===== src/rtl/decypher.sv =====
// One-time-pad decypher: walks a ciphertext word KEY_SIZE bits per cycle, MS chunk
// first, XORs each chunk with a pulled key chunk and presents the recovered word.
module decypher #(
    parameter int MSG_SIZE = 32,
    parameter int KEY_SIZE = 8
) (
    input  logic                clk,
    input  logic                rst_n,
    input  logic                in_valid,
    output logic                in_ready,
    input  logic [MSG_SIZE-1:0] cipher,
    output logic                key_req,
    input  logic                key_valid,
    input  logic [KEY_SIZE-1:0] key,
    output logic                out_valid,
    input  logic                out_ready,
    output logic [MSG_SIZE-1:0] plain,
    output logic                busy
);

    // state | meaning
    // IDLE  | waiting for a cipher word, in_ready high
    // RUN   | pulling one key chunk per key_valid cycle, N chunks total
    // DONE  | plaintext presented, waiting for out_ready

    localparam int N     = MSG_SIZE / KEY_SIZE;
    localparam int CNT_W = (N > 1) ? $clog2(N) : 1;
    localparam logic [CNT_W-1:0] LAST = CNT_W'(N - 1);

    typedef enum logic [1:0] {
        IDLE = 2'd0,
        RUN  = 2'd1,
        DONE = 2'd2
    } state_t;

    state_t              state_q;
    state_t              state_d;
    logic [CNT_W-1:0]    cnt;
    logic [MSG_SIZE-1:0] ct;
    logic                take_key;

    assign take_key = (state_q == RUN) && key_valid;

    always_ff @(posedge clk or negedge rst_n) begin
        if (!rst_n) begin
            state_q <= IDLE;
        end else begin
            state_q <= state_d;
        end
    end

    always_comb begin
        state_d = state_q;
        case (state_q)
            IDLE: if (in_valid) state_d = RUN;
            RUN:  if (key_valid && (cnt == LAST)) state_d = DONE;
            DONE: if (out_ready) state_d = IDLE;
            default: state_d = IDLE;
        endcase
    end

    always_comb begin
        in_ready  = (state_q == IDLE);
        key_req   = (state_q == RUN);
        out_valid = (state_q == DONE);
        busy      = (state_q == RUN) || (state_q == DONE);
    end

    // The first recovered chunk shifts up into the plaintext MSBs, mirroring the
    // cypher's shift-left assembly.
    always_ff @(posedge clk or negedge rst_n) begin
        if (!rst_n) begin
            ct    <= '0;
            plain <= '0;
            cnt   <= '0;
        end else if ((state_q == IDLE) && in_valid) begin
            ct    <= cipher;
            plain <= '0;
            cnt   <= '0;
        end else if (take_key) begin
            plain <= {plain[MSG_SIZE-KEY_SIZE-1:0], ct[MSG_SIZE-1 -: KEY_SIZE] ^ key};
            ct    <= ct << KEY_SIZE;
            cnt   <= (cnt == LAST) ? cnt : cnt + 1'b1;
        end
    end

endmodule


===== config.mk =====
export PLATFORM = asap7
export DESIGN_NAME = decypher
export DESIGN_NICKNAME = d
export VERILOG_FILES = /design/src/rtl/decypher.sv
export SDC_FILE = /design/constraint.sdc
export NUM_CORES = 1
export LEC_CHECK = 0
export BUFFER_PORTS_ARGS = -buffer_cell BUFx4_ASAP7_75t_R
export CELL_PAD_IN_SITES_DETAIL_PLACEMENT = 1
export CELL_PAD_IN_SITES_GLOBAL_PLACEMENT = 2
export CORE_MARGIN = 1
export CORE_UTILIZATION = 38
export CORNER = BC
export CTS_CLUSTER_DIAMETER = 15
export CTS_CLUSTER_SIZE = 24
export DETAILED_ROUTE_END_ITERATION = 16
export PLACE_DENSITY_LB_ADDON = 0.1
export SETUP_SLACK_MARGIN = 15.0
export SLEW_MARGIN = 20
export SYNTH_ARGS = -nofsm -noshare
export SYNTH_HDL_FRONTEND = slang
export SYNTH_SLANG_ARGS = --single-unit
export TNS_END_PERCENT = 10

===== constraint.sdc =====
# times in ps, capacitances in fF
create_clock -name clk -period 200 [get_ports clk]
set_input_delay 0 -clock clk [delete_from_list [all_inputs] [get_ports clk]]
set_output_delay 0 -clock clk [all_outputs]
set_load 5 [all_outputs]

==> results of run 1 <==
-- layer usage --
layer  share of wire  track usage
M5             0.046       0.0334
M4             0.063       0.0231
M6                 0            0
M3              0.51        0.169
M2              0.38        0.168
M7                 0            0
-- power groups by stage --
stage,combinational [mW],clock (mW),sequential [mW]
finish,1.60,0.362,0.922
global route,1.67,0.386,0.935
CTS,1.58,0.367,0.926
detailed placement,1.49,0,0.951
global placement,1.49,0,0.947
floorplan,1.23,0,0.924
-- final timing paths --
kind / start / to / cells after the start
max: state_q[0] / plain[9] / 5
min reg2reg: plain[30] / plain[30] / 2
max reg2reg: state_q[0] / plain[9] / 5
min in group asynchronous: rst_n / plain[26] / 6
min: key[0] / plain[0] / 4
max in group asynchronous: rst_n / ct[12] / 8
-- final cells by class --
class / instances / area [um2] / area share
clock buffer: 14 / 1.59 / 0.0222
clock inverter: 1 / 0.0729 / 0.00102
inverter: 70 / 3.13 / 0.0439
multi-input combinational: 131 / 18.5 / 0.259
sequential: 68 / 25.8 / 0.361
tap: 84 / 2.45 / 0.0343
tie: 68 / 2.97 / 0.0416
timing repair buffer: 189 / 16.9 / 0.237
-- flip-flops by register name, indices dropped and copies added (netlist names) --
name	count
cnt	2
ct	32
plain	32
state_q	2
-- kinds of logic (layout without fill, tap and decap cells) --
logic type	count (synthesis)	count (layout)
other cells	1	68
flops	68	68
buf+inv	95	274
xor+xnor	9	9
compound gates	78	78
simple gates	43	44
-- cells in the mapped netlist, types with 2 or more instances --
library cell	n	area [um2]
AO32x2	35	4.59
AO31x2	18	4.20
OR5x1	2	0.233
BUFx2	13	0.948
BUFx3	2	0.175
AND2x2	25	2.19
XNOR2x2	8	1.28
OR4x1	10	1.02
DFFASRHQNx1	68	25.8
BUFx6f	8	1.17
INVx1	67	2.93
AO32x1	5	0.583
AO221x2	15	2.41
INVx3	2	0.146
-- tightest hold or removal path: stages --
cell	delay, ps
BUFx2	10
BUFx4	16
XNOR2x2	17
AO32x1	18
-- what timing repair did --
| action | in CTS | in global routing |
|---|---|---|
| endpoints found under the hold margin | 129 | 4 |
| gates cloned | 0 | 1 |
| hold buffers | 89 | 3 |
| endpoints found under the setup margin | 43 | 30 |
| pin swaps | 0 | 1 |
| resized for setup | 1 | 5 |
| setup buffers | 6 | 0 |
==> reports/qor.yml, run 1 <==
power:
  p_sw_mw: 1.07
  power_frac_seq: 0.319
  p_leak_nw: 33.9
  pwr-share-comb: 0.555
  swShare: 0.369
  irDropWorstVdd_mv: 8.72
  internal_power_mw: 1.82
  clockPowerShare: 0.125
  p_total_mw: 2.89
  p_per_area_nw_per_um2: 40400
synth:
  synth_compound_area_frac: 0.249
  synth_seq_cells: 68
  syn-cell-area_um2: 49.8
  synth-simple-area-share: 0.0872
  yosys_most_used_dff: "DFFASRHQNx1"
  synthArstFlopShare: 1.00
  yosysSeqAreaShare: 0.517
  syn_area_per_cell_um2: 0.170
  synth_comb_area_leader: "compound AO/OA/AOI/OAI gates"
  ys_types: 30
  synthXorXnorAreaFrac: 0.0290
  synth_adder_area_share: 0
  syn_inst: 294
  yosysWarningCount: 1
layout:
  design_area_um2: 71.5
  final_cell_mix: "BUFx2 (94), BUFx4 (89), DFFASRHQNx1 (68), TIEHIx1 (68), INVx1 (67)"
  drive_gt1_frac: 0.586
  fin_util: 0.553
  final_cell_count_no_fill: 625
  nets: 582
  insertedDiodeCount: 0
  area_delta_synth_final_pct: 43.4
  final_common_cell: "BUFx2"
  fillCellCount: 914
floorplan:
  io_pins: 81
  initial_core_util: 0.386
  die_h_um: 13.5
  coreArea_um2: 129
  rows: 42
  die_w_um: 13.5
  dieArea_um2: 181
worst_setup_path:
  cp-start-kind: "register"
  crit_path_max_incr_delay_ps: 48
  crit_chain: "BUFx3 > NAND3x2 > OA31x2 > BUFx3 > AO32x2"
  worst-path-max-fanout: 30
  cp.required_ps: 232
  r2r_slack_ps: 15
  cp-end-kind: "register"
  crit_family: "compound AO/OA/AOI/OAI gates"
  crit_top_cell: "BUFx3"
  criticalPathCategory: "reg2reg"
  cp_slowest_cell: "DFFASRHQNx1"
  crit_buf_inv: 2
  arrival_ps: 216
timing:
  setup_slack_ps: 15.2
  tightest_slew_ps: 52.0
  clock.fmax_ghz: 5.41
  period_needed_ps: 185
  hold-worst-slack_ps: 3.55
  finalSetupViolations: 0
  finalClockSkew_ps: 3.00
  period_share: 0.924
  rsz0062_at_grt: "yes"
  slew-limit-headroom: 0.838
  drv_slew: 0
  hold_violations: 0
  final.setup.tns_ps: 0
routing:
  vias: 3813
  avgRoutedWirePerCell_um: 1.85
  ant_nets: 0
  route.m3.wl_um: 593
  drc_errors: 0
  drt_iter0_markers: 66
  m2_length_um: 434
  vias_per_cell: 6.10
  drtPass1Iterations: 3
  finalWirelength_um: 1160
  wl_m4_um: 73
clock_tree:
  insertion_delay_ps: 46
  cts-buffers-inserted: 9
  cts_tree: "built"
  cts_max_level: 3
  path_clk_slew_ps: 15
  clock-sinks: 68
  cts_buffer_depth: 2
  cts_root_buf: "BUFx4"
placed_design:
  dpl_cell_area_um2: 61.6
  globalplace.congestion: 0.536
  io_buffers: 80
  hpwlAfterDp_um: 728
  placed_cells: 509
  dpl_worst_slack_ps: 1.05
global_routing:
  grt_pass1_vias: 3824
  grtUsageTotal: 0.0804
  grt_max_degree: 69
  grt_pass1_wl_um: 1840
  gr-total-overflow: 0
job:
  cap_violations: 0
run_status:
  status: "finished, final reports clean"
worst_hold_path:
  min_path_type: "in2reg"
No activity file was read; power rests on OpenSTA's default activity.
==> run 2: changes to the inputs <==
CTS_BUF_LIST = BUFx8_ASAP7_75t_R BUFx16f_ASAP7_75t_R   (was not set)
==> run 2 against run 1 <==
Net effect:
- cell count is 4.8% lower
- fmax down 2.8%
- critical path depth unchanged
==> reports/qor.yml, run 2 (synthesis results as in run 1) <==
worst_hold_path:
  min_path_type: "in2async"  # was in2reg
placed_design:
  hpwlAfterDp_um: 728  # unchanged
  dpl_worst_slack_ps: 1.05  # unchanged
  globalplace.congestion: 0.536  # unchanged
  placed_cells: 509  # unchanged
  io_buffers: 80  # unchanged
layout:
  fin_util: 0.537  # was 0.553
  insertedDiodeCount: 0  # unchanged
  nets: 552  # was 582
  final_cell_mix: "BUFx4 (80), INVx1 (69), DFFASRHQNx1 (68), TIEHIx1 (68), BUFx2 (61)"  # was BUFx2 (94), BUFx4 (89), DFFASRHQNx1 (68), TIEHIx1 (68), INVx1 (67)
  final_cell_count_no_fill: 595  # was 625
  area_delta_synth_final_pct: 39.1  # was 43.4%
  reg.largest.list: "ct (32), plain (32)"  # unchanged
  fillCellCount: 872  # was 914
  final_common_cell: "BUFx4"  # was BUFx2
  drive_gt1_frac: 0.554  # was 0.586
worst_setup_path:
  crit_chain: "BUFx3 > NAND3x2 > OA31x2 > BUFx4f > AO32x2"  # was BUFx3 > NAND3x2 > OA31x2 > BUFx3 > AO32x2
  worst-path-max-fanout: 30  # unchanged
  crit_buf_inv: 2  # unchanged
  criticalPathCategory: "reg2reg"  # unchanged
  cp-end-kind: "register"  # unchanged
  cp_slowest_cell: "DFFASRHQNx1"  # unchanged
  cp-start-kind: "register"  # unchanged
  crit_path_max_incr_delay_ps: 54  # was 48 ps
  arrival_ps: 215  # was 216 ps
  cp.required_ps: 225  # was 232 ps
  crit_family: "compound AO/OA/AOI/OAI gates"  # unchanged
clock_tree:
  clock-sinks: 68  # unchanged
  cts_buffer_depth: 2  # unchanged
  path_clk_slew_ps: 12  # was 15 ps
  cts_root_buf: "BUFx8"  # was BUFx4
  cts_tree: "built"  # unchanged
  cts-buffers-inserted: 9  # unchanged
  cts_max_level: 3  # unchanged
  insertion_delay_ps: 41  # was 46 ps
routing:
  m2_length_um: 409  # was 434 um
  drt_iter0_markers: 83  # was 66
  vias_per_cell: 6.09  # was 6.10
  avgRoutedWirePerCell_um: 1.82  # was 1.85 um
  route.m3.wl_um: 542  # was 593 um
  vias: 3624  # was 3813
  drtPass1Iterations: 4  # was 3
  ant_nets: 0  # unchanged
  finalWirelength_um: 1080  # was 1160 um
  drc_errors: 0  # unchanged
  wl_m4_um: 84  # was 73 um
timing:
  finalClockSkew_ps: 3.24  # was 3.00 ps
  finalSetupViolations: 0  # unchanged
  period_needed_ps: 190  # was 185 ps
  rsz0062_at_grt: "yes"  # unchanged
  slew-limit-headroom: 0.538  # was 0.838
  period_share: 0.951  # was 0.924
  setup_slack_ps: 9.87  # was 15.2 ps
  final.setup.tns_ps: 0  # unchanged
  hold_violations: 0  # unchanged
  drv_slew: 0  # unchanged
  clock.fmax_ghz: 5.26  # was 5.41 GHz
  tightest_slew_ps: 148  # was 52.0 ps
power:
  clockPowerShare: 0.153  # was 0.125
  power_frac_seq: 0.312  # was 0.319
  pwr-share-comb: 0.534  # was 0.555
  swShare: 0.358  # was 0.369
  internal_power_mw: 1.91  # was 1.82 mW
  p_leak_nw: 32.6  # was 33.9 nW
  irDropWorstVdd_mv: 9.99  # was 8.72 mV
  p_sw_mw: 1.06  # was 1.07 mW
  p_per_area_nw_per_um2: 42900  # was 40400 nW/um2
global_routing:
  use_m4: 0.0277  # was 0.0231
  top_usage_layer: "M2"  # was M3
  grt_pass1_wl_um: 1750  # was 1840 um
  gr-total-overflow: 0  # unchanged
  m3_usage: 0.157  # was 0.169
  grt_max_degree: 63  # was 69
  grt_pass1_vias: 3553  # was 3824
  gr-usage-m2: 0.163  # was 0.168
  grtUsageTotal: 0.0765  # was 0.0804
floorplan:
  io_pins: 81  # unchanged
  coreArea_um2: 129  # unchanged
  die_h_um: 13.5  # unchanged
  initial_core_util: 0.386  # unchanged
  dieArea_um2: 181  # unchanged
  rows: 42  # unchanged
  die_w_um: 13.5  # unchanged
job:
  cap_violations: 0  # unchanged
run_status:
  status: "finished, final reports clean"  # unchanged
run 2: cell count changes in the layout (fill, tap and decap cells not counted):
cell	change
AND2x4	-1
AND3x1	+1
AND3x2	-1
BUFx16f	-2
BUFx2	-33
BUFx3	+3
BUFx4	-9
BUFx4f	+1
BUFx8	+9
INVx1	+2
NAND2x1	+1
NAND2x2	-1
run 2: timing repair:
item | 4_1_cts | 5_1_grt
hold buffers | 58 | 3
pin swaps | 0 | 4
setup endpoints to repair | 42 | 58
resized for setup | 1 | 4
endpoints found under the hold margin | 105 | 3
setup buffers | 2 | 8
run 2: metal layers:
metal,part of all wire,vias up
M1,-,1383
M2,0.38,2020
M3,0.50,174
M4,0.077,47
M5,0.043,0
M6,0,0
M7,0,-
run 2: tightest hold or removal path, stage by stage:
cell	delay, ps
BUFx2	10
BUFx2	11
BUFx4	39
run 2: layout make-up:
class | instances | area (um2) | area share
clock buffers | 12 | 2.10 | 0.0303
clock inverters | 3 | 0.160 | 0.00231
inverters | 70 | 3.13 | 0.0452
multi-input cells | 130 | 18.3 | 0.264
flip-flops and latches | 68 | 25.8 | 0.372
well taps | 84 | 2.45 | 0.0353
tie cells | 68 | 2.97 | 0.0429
repair buffers | 160 | 14.4 | 0.208
run 2: power by group through the flow:
stage | combinational [mW] | clock, mW | sequential [mW]
global route | 1.66 | 0.480 | 0.941
global placement | 1.49 | 0 | 0.947
CTS | 1.54 | 0.463 | 0.931
floorplan | 1.23 | 0 | 0.924
detailed placement | 1.49 | 0 | 0.951
finish | 1.59 | 0.456 | 0.928
run 2: per-stage QoR:
stage | area, um2 | power [mW] | hold slack [ps]
after floorplan | 52.8 | 2.15 | -16.9
after global routing | 69.3 | 3.08 | 0.0494
after global placement | 61.6 | 2.43 | 11.6
after CTS | 68.3 | 2.94 | 0.586
final | 69.3 | 2.97 | 0.300
after detailed placement | 61.6 | 2.44 | 12.1
run 2: path summary, 6_finish.rpt:
path,startpoint,cells past startpoint,end,slack [ps]
min in group clk,key[4],3,plain[4],0.3
setup / recovery,state_q[0],5,plain[9],10
max in group asynchronous,rst_n,4,plain[10],150
hold reg to reg,plain[30],2,plain[30],46
hold / removal,rst_n,3,plain[31],0.3
setup reg to reg,state_q[0],5,plain[9],10
